[src/rtl/matmul_tile_sequencer.sv]
// matmul_tile_sequencer: walks an m x n x k tile job for a MAC array.
// k is the innermost loop, then n, then m. Each issue is followed by
// PIPESTAGES wait cycles. A finished D tile is then held until the
// consumer accepts it.
// Optional build macro: MATMUL_SEQ_PERF_CNT_EN adds saturating busy and
// stall cycle counters.
//
// state   | meaning
// --------+-----------------------------------------------------------
// S_IDLE  | no job; start with nonzero counts launches one
// S_ISSUE | one-cycle operand issue for (mi,ni,ki)
// S_WAIT  | waiting out the MAC pipeline latency
// S_OUT   | D tile (mi,ni) offered; held until out_ready
// S_DONE  | one-cycle done pulse, then back to idle
module matmul_tile_sequencer #(
   parameter int PIPESTAGES = 2,
   parameter int TW         = 8
) (
   input  logic          clk,
   input  logic          rst,
   input  logic          start,
   input  logic [TW-1:0] cfg_m_tiles,
   input  logic [TW-1:0] cfg_n_tiles,
   input  logic [TW-1:0] cfg_k_tiles,
   output logic          busy,
   output logic          issue,
   output logic [TW-1:0] mi,
   output logic [TW-1:0] ni,
   output logic [TW-1:0] ki,
   output logic          acc_clear,
   output logic          out_valid,
   input  logic          out_ready,
   output logic          done
`ifdef MATMUL_SEQ_PERF_CNT_EN
   ,
   output logic [31:0]   perf_busy_cycles,
   output logic [31:0]   perf_stall_cycles
`endif
);

   localparam int CW = (PIPESTAGES > 1) ? $clog2(PIPESTAGES) : 1;
   localparam logic [CW-1:0] WAIT_LOAD = (PIPESTAGES > 0) ? CW'(PIPESTAGES - 1) : '0;
   localparam bit NO_WAIT = (PIPESTAGES == 0);

   typedef enum logic [2:0] {S_IDLE, S_ISSUE, S_WAIT, S_OUT, S_DONE} state_t;

   state_t        state, state_nxt;
   logic [TW-1:0] m_tiles, n_tiles, k_tiles;
   logic [CW-1:0] wait_cnt;
   logic          cfg_zero, last_k, last_n, last_m, wait_expired;

   assign cfg_zero     = (cfg_m_tiles == '0) || (cfg_n_tiles == '0) || (cfg_k_tiles == '0);
   assign last_k       = (ki == k_tiles - TW'(1));
   assign last_n       = (ni == n_tiles - TW'(1));
   assign last_m       = (mi == m_tiles - TW'(1));
   assign wait_expired = (wait_cnt == '0);

   // State register
   always_ff @(posedge clk) begin
      if (rst) state <= S_IDLE;
      else     state <= state_nxt;
   end

   // Next-state and state-decoded outputs
   always_comb begin
      state_nxt = state;
      busy      = (state != S_IDLE);
      issue     = 1'b0;
      acc_clear = 1'b0;
      out_valid = 1'b0;
      done      = 1'b0;
      case (state)
         S_IDLE: begin
            if (start) state_nxt = cfg_zero ? S_DONE : S_ISSUE;
         end
         S_ISSUE: begin
            issue     = 1'b1;
            acc_clear = (ki == '0);
            if (!NO_WAIT)    state_nxt = S_WAIT;
            else if (last_k) state_nxt = S_OUT;
            else             state_nxt = S_ISSUE;
         end
         S_WAIT: begin
            if (wait_expired) state_nxt = last_k ? S_OUT : S_ISSUE;
         end
         S_OUT: begin
            out_valid = 1'b1;
            if (out_ready) state_nxt = (last_m && last_n) ? S_DONE : S_ISSUE;
         end
         S_DONE: begin
            done      = 1'b1;
            state_nxt = S_IDLE;
         end
         default: state_nxt = S_IDLE;
      endcase
   end

   // Latched job counts, tile indices and latency down-counter
   always_ff @(posedge clk) begin
      if (rst) begin
         m_tiles  <= '0;
         n_tiles  <= '0;
         k_tiles  <= '0;
         mi       <= '0;
         ni       <= '0;
         ki       <= '0;
         wait_cnt <= '0;
      end else begin
         case (state)
            S_IDLE: begin
               if (start) begin
                  m_tiles <= cfg_m_tiles;
                  n_tiles <= cfg_n_tiles;
                  k_tiles <= cfg_k_tiles;
                  mi      <= '0;
                  ni      <= '0;
                  ki      <= '0;
               end
            end
            S_ISSUE: begin
               if (!NO_WAIT)    wait_cnt <= WAIT_LOAD;
               else if (!last_k) ki      <= ki + TW'(1);
            end
            S_WAIT: begin
               if (!wait_expired) wait_cnt <= wait_cnt - CW'(1);
               else if (!last_k)  ki       <= ki + TW'(1);
            end
            S_OUT: begin
               if (out_ready) begin
                  ki <= '0;
                  if (last_n) begin
                     ni <= '0;
                     // Final tile: park indices at zero rather than past the limit.
                     mi <= last_m ? '0 : mi + TW'(1);
                  end else begin
                     ni <= ni + TW'(1);
                  end
               end
            end
            default: ;
         endcase
      end
   end

`ifdef MATMUL_SEQ_PERF_CNT_EN
   // Saturating busy/stall counters, cleared by reset or a new job
   always_ff @(posedge clk) begin
      if (rst || (state == S_IDLE && start)) begin
         perf_busy_cycles  <= '0;
         perf_stall_cycles <= '0;
      end else begin
         if (busy && !(&perf_busy_cycles))
            perf_busy_cycles <= perf_busy_cycles + 32'd1;
         if (state == S_OUT && !out_ready && !(&perf_stall_cycles))
            perf_stall_cycles <= perf_stall_cycles + 32'd1;
      end
   end
`endif

endmodule
[config.mk]
export PLATFORM = ihp-sg13g2
export DESIGN_NAME = matmul_tile_sequencer
export DESIGN_NICKNAME = d
export VERILOG_FILES = /design/src/rtl/matmul_tile_sequencer.sv
export SDC_FILE = /design/constraint.sdc
export NUM_CORES = 1
export LEC_CHECK = 0
export ABC_AREA = 0
export CAP_MARGIN = 0
export CELL_PAD_IN_SITES_DETAIL_PLACEMENT = 0
export CELL_PAD_IN_SITES_GLOBAL_PLACEMENT = 2
export CORE_MARGIN = 20
export CORE_UTILIZATION = 41
export CTS_CLUSTER_SIZE = 4
export DETAILED_ROUTE_END_ITERATION = 8
export DONT_BUFFER_PORTS = 1
export PLACE_DENSITY_LB_ADDON = 0.1
export SLEW_MARGIN = 20
export SYNTH_ARGS = -nofsm -noshare
export SYNTH_HDL_FRONTEND = slang
export SYNTH_SLANG_ARGS = --single-unit
[constraint.sdc]
create_clock -name clk -period 1.8 [get_ports clk]
set_input_delay 0.09 -clock clk [delete_from_list [all_inputs] [get_ports clk]]
set_output_delay 0.09 -clock clk [all_outputs]
set_load 0.05 [all_outputs]
==> impl_metrics.json, run 1 <==
{
  "dr.max_layer_used": "Metal5",
  "dp_hpwl_mm": 9.838,
  "p_clk_frac": 0.145,
  "clock_tree.root_cell": "buf_4",
  "ios": 57,
  "slew_headroom": 0.8511,
  "p_leak_nw": 469.9,
  "vias_per_cell": 5.824,
  "rrSetupSlack_ps": 200,
  "reg2reg_from": "k_tiles[0]$_SDFFE_PP0P_",
  "reg2reg_to": "ki[1]$_SDFFE_PP0P_",
  "hold_start": "rst",
  "synthFlopType": "dfrbpq_1",
  "port_buffers": 0,
  "crit_type": "reg2reg",
  "synth_seq_cells": 52,
  "drt_iter0_markers": 160,
  "p_seq_frac": 0.575,
  "well_tap_count": 0,
  "nFillCells": 863,
  "rows": 31,
  "fmaxAchievable_ghz": 0.6266,
  "gr-usage-all-layers": 0.06981,
  "rsz0062_at_grt": "false",
  "finalHoldViolCount": 0,
  "combPwrFrac": 0.280,
  "globalplace.congestion": 0.5094,
  "crit_required_ps": 1920,
  "worstMarginPinSlew_ps": 373.3,
  "power.switching_uw": 911.8,
  "slew_violations": 0,
  "synth_area_per_cell_sq_um": 14.73,
  "overflow": 0,
  "ant_nets": 0,
  "synth_most_common_cell": "nand2_1",
  "ctsHoldBuffers": 27,
  "finalCriticalPeriod_ps": 1596,
  "dr.pass1.iters": 4,
  "syn_area_sq_um": 6127,
  "synth_area_leader_cell": "dfrbpq_1",
  "routed_wl_mm": 13.30,
  "ff2ff_path_depth": 7,
  "power_mw": 3.156,
  "num_antenna_cells": 0,
  "worstSetupStartpoint": "k_tiles[0]$_SDFFE_PP0P_",
  "yosysSeqAreaShare": 0.4158,
  "synth_cells": 416,
  "dp.cells": 482,
  "route.metal4.wl_um": 102,
  "drv_fanout": 0,
  "clock_latency_ps": 240,
  "crit_path_end": "ki[1]$_SDFFE_PP0P_",
  "status": "complete, no violations",
  "avgRoutedWirePerCell_um": 25.18,
  "p_int_mw": 2.244,
  "hold_path.class": "in2reg",
  "path_max_fanout": 6,
  "start_kind": "flop",
  "wl_metal2_mm": 7.416,
  "maxCapViolCount": 0,
  "cts.clk_slew.worst_paths_ps": 50,
  "drcViolationCount": 0,
  "initial_core_util": 0.4289,
  "worstPathArrival_ps": 1710,
  "grt_pass1_wl_mm": 20.63,
  "synth.distinct_cells": 37,
  "fin_hold_ws_ps": 26.71,
  "irDropWorstVdd_mv": 5.665,
  "drive_above_1_share": 0.04167,
  "powerDensity_nw_per_um2": 441.4,
  "synthTopCellsByArea": "dfrbpq_1 (42%), nand2_1 (7.9%), a21oi_1 (5.9%)",
  "synth_top_cell_area_share": 0.4158,
  "tritoncts": "done",
  "antenna_found_initial": 0,
  "htreeDepth": 3,
  "clockBufferDepth": 2,
  "fin_nets": 554,
  "tns_ps": 0,
  "wl_metal3_mm": 5.768,
  "post-cts-setup-buffers": 0,
  "grt_max_degree": 36,
  "grt_pass1_vias": 3062,
  "synth_commonest_cells": "nand2_1 (67), dfrbpq_1 (52), a21oi_1 (40)",
  "numCtsBuffers": 9,
  "cts_resized": 0,
  "die_area_sq_um": 26320,
  "fin_worst_skew_ps": 4.879,
  "yosysWarningCount": 1,
  "vias": 3075,
  "finalSetupViolCount": 0,
  "dieHeight_um": 162.2,
  "syn2layout_area_growth_pct": 16.70,
  "fin_cells": 528,
  "fp.coreArea_sq_um": 14290,
  "switching_share": 0.2889,
  "cts.sinks": 52,
  "setup.worst_path.end_class": "flop",
  "fp.dieW_um": 162.2,
  "period_share": 0.8867
}
## worst min-delay path by stage
stage	end	cells past startpoint	slack, ps
after floorplan	k_tiles[0]$_SDFFE_PP0P_	2	200
after global placement	wait_cnt$_SDFFE_PP0P_	1	170
after detailed placement	wait_cnt$_SDFFE_PP0P_	1	170
after CTS	mi[4]$_SDFFE_PP0P_	3	10
after global routing	mi[4]$_SDFFE_PP0P_	3	30
final	mi[4]$_SDFFE_PP0P_	3	30
## flip-flops by register name (all words and copies together) (netlist names)
signal,count
k_tiles,8
ki,8
m_tiles,8
mi,8
n_tiles,8
ni,8
state,3
wait_cnt,1
## stage by stage
stage	utilization	setup slack [ps]	area, sq um
floorplan	-	262.1	6497
global placement	0.4559	229.7	6514
detailed placement	0.4559	225.7	6514
CTS	0.4975	193.8	7107
global route	0.5005	20.39	7151
finish	0.5005	204.0	7151
## power by group through the flow
stage	registers [mW]	clock network [mW]	logic (mW)
after CTS	1.82	0.487	0.883
final	1.82	0.457	0.884
after detailed placement	1.84	0	0.832
after global placement	1.84	0	0.830
after global routing	1.83	0.529	0.983
after floorplan	1.81	0	0.707
## kinds of logic after synthesis
kind of cell / Yosys count / synth area share
flops: 52 / 0.4158
other cells: 1 / 0.001185
buf+inv: 42 / 0.06011
mux: 10 / 0.02961
simple gates: 218 / 0.3234
xor+xnor: 23 / 0.05449
compound gates: 70 / 0.1155
## cell usage in the layout, fill, tap and decap left out
cell           count
xnor2_1           15
tiehi             52
nor3_1            15
nor2b_1           13
dlygate4sd3_1     27
or2_1              2
a221oi_1           6
a21o_1             4
or3_1              2
dfrbpq_1          52
o21ai_1           12
nor4_1            17
nor2_1            35
buf_1             46
a21o_2             1
mux2_1            10
nand3b_1           1
nor4_2             5
and2_1            10
and3_1             5
a21oi_2            2
a21oi_1           40
nand2b_1          12
and4_1             2
inv_2              1
inv_1             20
nand2b_2           1
buf_4              9
nand4_1            6
xor2_1             8
nand2_1           67
nand3_1           19
nor3_2             3
a22oi_1            5
or4_1              3
## cell type report
cell class / count / area, sq um / area share
tie: 52 / 377.4 / 0.05278
clock inverter: 4 / 21.77 / 0.003045
inverter: 17 / 94.35 / 0.01319
sequential: 52 / 2547 / 0.3563
timing repair buffer: 73 / 774.7 / 0.1083
multi-input combinational: 321 / 3204 / 0.4481
clock buffer: 9 / 130.6 / 0.01827
## worst max-delay path, stage by stage, from the launching register on
cell,delay (ps)
dfrbpq_1,240
or4_1,250
nor3_1,120
mux2_1,220
nor4_2,210
nor2_1,190
mux2_1,160
nor3_1,80
## per-layer routing
layer	global-route usage	vias to the layer above
Metal3	0.1075	33
Metal4	0	2
Metal5	0	-
Metal1	-	1653
Metal2	0.1806	1387
Note: power is estimated with default switching activity, not from simulation.
==> inputs of run 2 (changes only) <==
Settings changed: CELL_PAD_IN_SITES_GLOBAL_PLACEMENT 2 to 1, CORE_UTILIZATION 41 to 49, GPL_ROUTABILITY_DRIVEN set to 0.
==> impl_metrics.json, run 2 (synthesis results as in run 1) <==
{
  "dieHeight_um": 151.8,
  "clock_latency_ps": 240,
  "finalSetupViolCount": 0,
  "finalHoldViolCount": 0,
  "irDropWorstVdd_mv": 6.611,
  "avgRoutedWirePerCell_um": 24.10,
  "whs_path_depth": 3,
  "numCtsBuffers": 9,
  "finalWorstSetupSlack_ps": 225.7,
  "drv_fanout": 0,
  "grt_use_metal2": 0.1876,
  "busiest_layer": "Metal2",
  "fin_worst_skew_ps": 8.001,
  "clockBufferDepth": 2,
  "dr.pass1.iters": 4,
  "start_kind": "flop",
  "dp.cells": 482,
  "dp_hpwl_mm": 9.439,
  "final_core_util": 0.6061,
  "die_area_sq_um": 23050,
  "drcViolationCount": 0,
  "port_buffers": 0,
  "worstMarginPinSlew_ps": 336.0,
  "p_leak_nw": 321.5,
  "htreeDepth": 3,
  "dp_slack_ps": 268.3,
  "grt_pass1_wl_mm": 19.77,
  "period_share": 0.8746,
  "tritoncts": "done",
  "hold_path.class": "in2reg",
  "vias": 3125,
  "power.switching_uw": 893.2,
  "mostFrequentLayoutCells": "nand2_1 (67), dfrbpq_1 (52), tiehi (52), buf_1 (45), a21oi_1 (40)",
  "finalCriticalPeriod_ps": 1574,
  "slew_headroom": 0.8660,
  "p_seq_frac": 0.578,
  "crit_type": "reg2reg",
  "ff2ff_path_depth": 8,
  "tns_ps": 0,
  "overflow": 0,
  "path_max_fanout": 7,
  "gr-usage-all-layers": 0.07395,
  "design_area_sq_um": 7143,
  "well_tap_count": 0,
  "grt_max_degree": 33,
  "fin_cells": 527,
  "cts.sinks": 52,
  "fin_hold_ws_ps": 13.27,
  "vias_per_cell": 5.930,
  "ant_nets": 0,
  "grt_use_metal4": 0.001573,
  "antenna_found_initial": 0,
  "maxCapViolCount": 0,
  "cts_resized": 0,
  "use_metal3": 0.1154,
  "clock_tree.root_cell": "buf_4",
  "syn2layout_area_growth_pct": 16.58,
  "setup.worst_path.end_class": "flop",
  "crit_required_ps": 1910,
  "grt_pass1_vias": 3069,
  "fmaxAchievable_ghz": 0.6352,
  "switching_share": 0.2849,
  "postPlaceCellArea_sq_um": 6514,
  "rsz0062_at_grt": "false",
  "p_int_mw": 2.242,
  "drive_above_1_share": 0.04175,
  "post-cts-setup-buffers": 0,
  "power_mw": 3.136,
  "status": "complete, no violations",
  "final_common_cell": "nand2_1",
  "combPwrFrac": 0.280,
  "drt_iter0_markers": 168,
  "rows": 28,
  "cts.clk_slew.worst_paths_ps": 50,
  "p_clk_frac": 0.143,
  "powerDensity_nw_per_um2": 439.0,
  "ctsHoldBuffers": 27,
  "slew_violations": 0,
  "worstPathArrival_ps": 1680,
  "fp.coreArea_sq_um": 11790,
  "routed_wl_mm": 12.70,
  "ios": 57,
  "fp.dieW_um": 151.8,
  "fin_nets": 553,
  "initial_core_util": 0.5199,
  "num_antenna_cells": 0
}
## run 2: changes by cell type in the layout (fill, tap and decap cells not counted), sizes merged
cell  change
buf       -1
## run 2: power groups by stage
stage	combinational [mW]	sequential [mW]	clock, mW
after detailed placement	0.826	1.84	0
after CTS	0.875	1.81	0.466
after global routing	0.973	1.82	0.502
final	0.876	1.81	0.447
after global placement	0.814	1.83	0
after floorplan	0.707	1.81	0
## run 2: worst paths after layout
kind	from	endpoint	slack, ps
worst max-delay path	m_tiles[0]$_SDFFE_PP0P_	mi[5]$_SDFFE_PP0P_	230
worst min-delay path	rst	mi[7]$_SDFFE_PP0P_	10
worst max register to register	m_tiles[0]$_SDFFE_PP0P_	mi[5]$_SDFFE_PP0P_	230
worst min register to register	n_tiles[7]$_SDFFE_PP0P_	n_tiles[7]$_SDFFE_PP0P_	310
## run 2: layout make-up
| type | count | area [sq um] |
|---|---|---|
| fill | 634 | 4643 |
| multi-input combinational | 321 | 3204 |
| sequential | 52 | 2547 |
| timing repair buffer | 72 | 767.5 |
| tie | 52 | 377.4 |
| clock buffer | 9 | 130.6 |
| inverter | 17 | 94.35 |
| clock inverter | 4 | 21.77 |
## run 2: routing by layer
layer	part of all wire	wire length [um]	up-vias
Metal4	0.025	322	0
Metal1	-	-	1649
Metal3	0.45	5695	74
Metal2	0.53	6684	1402
Metal5	0	0	-
## run 2: critical path: stages (launching register included)
cell      delay (ps)
dfrbpq_1         240
nor4_1           250
xnor2_1          110
a221oi_1         190
nor3_2           100
a21oi_2          140
buf_1            190
nand4_1          140
a21oi_1           90
==> inputs of run 3 (changes only) <==
Settings changed: PLACE_DENSITY set to 0.79, PLACE_DENSITY_LB_ADDON 0.1 to not set.
==> impl_metrics.json, run 3 (synthesis results as in run 1) <==
{
  "status": "complete, no violations",
  "cts_resized": 0,
  "overflow": 0,
  "gr-usage-all-layers": 0.07667,
  "start_kind": "flop",
  "slew_violations": 0,
  "fmaxAchievable_ghz": 0.6234,
  "nFillCells": 636,
  "clock_latency_ps": 240,
  "drv_fanout": 0,
  "well_tap_count": 0,
  "num_antenna_cells": 0,
  "fin_worst_skew_ps": 9.153,
  "whs_endpoint": "mi[4]$_SDFFE_PP0P_",
  "vias_per_cell": 5.748,
  "reg2reg_to": "mi[1]$_SDFFE_PP0P_",
  "crit_type": "reg2out",
  "drt_iter0_markers": 134,
  "tritoncts": "done",
  "hold_path.class": "in2reg",
  "tns_ps": 0,
  "period_share": 0.8911,
  "grt_max_degree": 34,
  "rsz0062_at_grt": "false",
  "finalSetupViolCount": 0,
  "fp.coreArea_sq_um": 11790,
  "rrSetupSlack_ps": 210,
  "clock_tree.root_cell": "buf_4",
  "reg2reg_from": "n_tiles[2]$_SDFFE_PP0P_",
  "drcViolationCount": 0,
  "fp.dieW_um": 151.8,
  "ff2ff_path_depth": 8,
  "cts.clk_slew.worst_paths_ps": 60,
  "worstMarginPinSlew_ps": 406.9,
  "port_buffers": 0,
  "post-cts-setup-buffers": 0,
  "clockBufferDepth": 2,
  "avgRoutedWirePerCell_um": 24.76,
  "dr.pass1.iters": 4,
  "numCtsBuffers": 9,
  "irDropWorstVdd_mv": 5.009,
  "slew_headroom": 0.8377,
  "drive_above_1_share": 0.04167,
  "worstPathArrival_ps": 1510,
  "p_leak_nw": 317.0,
  "powerDensity_nw_per_um2": 440.0,
  "ant_nets": 0,
  "dieHeight_um": 151.8,
  "antenna_found_initial": 0,
  "whs_path_depth": 3,
  "crit_required_ps": 1710,
  "fin_hold_ws_ps": 13.99,
  "path_max_fanout": 8,
  "ctsHoldBuffers": 28,
  "ios": 57,
  "initial_core_util": 0.5199,
  "setup.worst_path.end_class": "output pin",
  "maxCapViolCount": 0,
  "cts.sinks": 52,
  "vias": 3035,
  "final_common_cell": "nand2_1",
  "finalCriticalPeriod_ps": 1604,
  "dp_hpwl_mm": 9.713,
  "routed_wl_mm": 13.08,
  "syn2layout_area_growth_pct": 17.00,
  "rows": 28,
  "htreeDepth": 3,
  "grt_pass1_wl_mm": 20.36,
  "finalWorstSetupSlack_ps": 196.0,
  "finalHoldViolCount": 0,
  "hold_start": "rst",
  "dp_slack_ps": 241.7,
  "mostFrequentLayoutCells": "nand2_1 (67), dfrbpq_1 (52), tiehi (52), buf_1 (44), a21oi_1 (40)",
  "grt_pass1_vias": 3012,
  "fin_nets": 554,
  "die_area_sq_um": 23050
}
==> run 3: routing by layer <==
layer / track usage / routed length, um / share of wire
Metal4: 0 / 188 / 0.014
Metal2: 0.2055 / 7397 / 0.57
Metal3: 0.1126 / 5478 / 0.42
Metal5: 0 / 10 / 0.00076
==> run 3: cell type report <==
| class | count | area [sq um] | share of cell area |
|---|---|---|---|
| clock buffer | 9 | 130.6 | 0.01822 |
| clock inverter | 4 | 21.77 | 0.003037 |
| sequential | 52 | 2547 | 0.3554 |
| multi-input combinational | 321 | 3204 | 0.4470 |
| timing repair buffer | 73 | 792.9 | 0.1106 |
| inverter | 17 | 94.35 | 0.01316 |
| tie | 52 | 377.4 | 0.05264 |
==> run 3: critical path, stage by stage, from the launching register on <==
cell and delay, ps:
dfrbpq_1 280, inv_2 90, nor2_1 150, nand2b_1 180, inv_1 250, and3_1 320
==> run 3: how the worst max path moves through the flow <==
stage	start	endpoint	depth (start not counted)
after floorplan	ki[3]$_SDFFE_PP0P_	ki[7]$_SDFFE_PP0P_	8
after global placement	k_tiles[0]$_SDFFE_PP0P_	ki[1]$_SDFFE_PP0P_	7
after detailed placement	k_tiles[0]$_SDFFE_PP0P_	ki[1]$_SDFFE_PP0P_	7
after CTS	state[0]$_SDFFE_PP0P_	acc_clear	5
after global routing	state[0]$_SDFFE_PP0P_	acc_clear	5
final	state[0]$_SDFFE_PP0P_	acc_clear	5
==> run 3: report_power, final <==
group          internal, mW  total (mW)  switching (mW)
sequential             1.72        1.81          0.0964
combinational         0.337       0.884           0.547
clock                 0.192       0.457           0.265
==> run 3: through the flow <==
| stage | power, mW | cells | util | cell area, sq um |
|---|---|---|---|---|
| finish | 3.154 | 528 | 0.6082 | 7169 |
| global route | 3.316 | 528 | 0.6082 | 7169 |
| CTS | 3.165 | 521 | 0.6031 | 7109 |
| global placement | 2.648 | 480 | 0.5514 | 6499 |
| detailed placement | 2.664 | 480 | 0.5514 | 6499 |
| floorplan | 2.518 | 467 | - | 6497 |
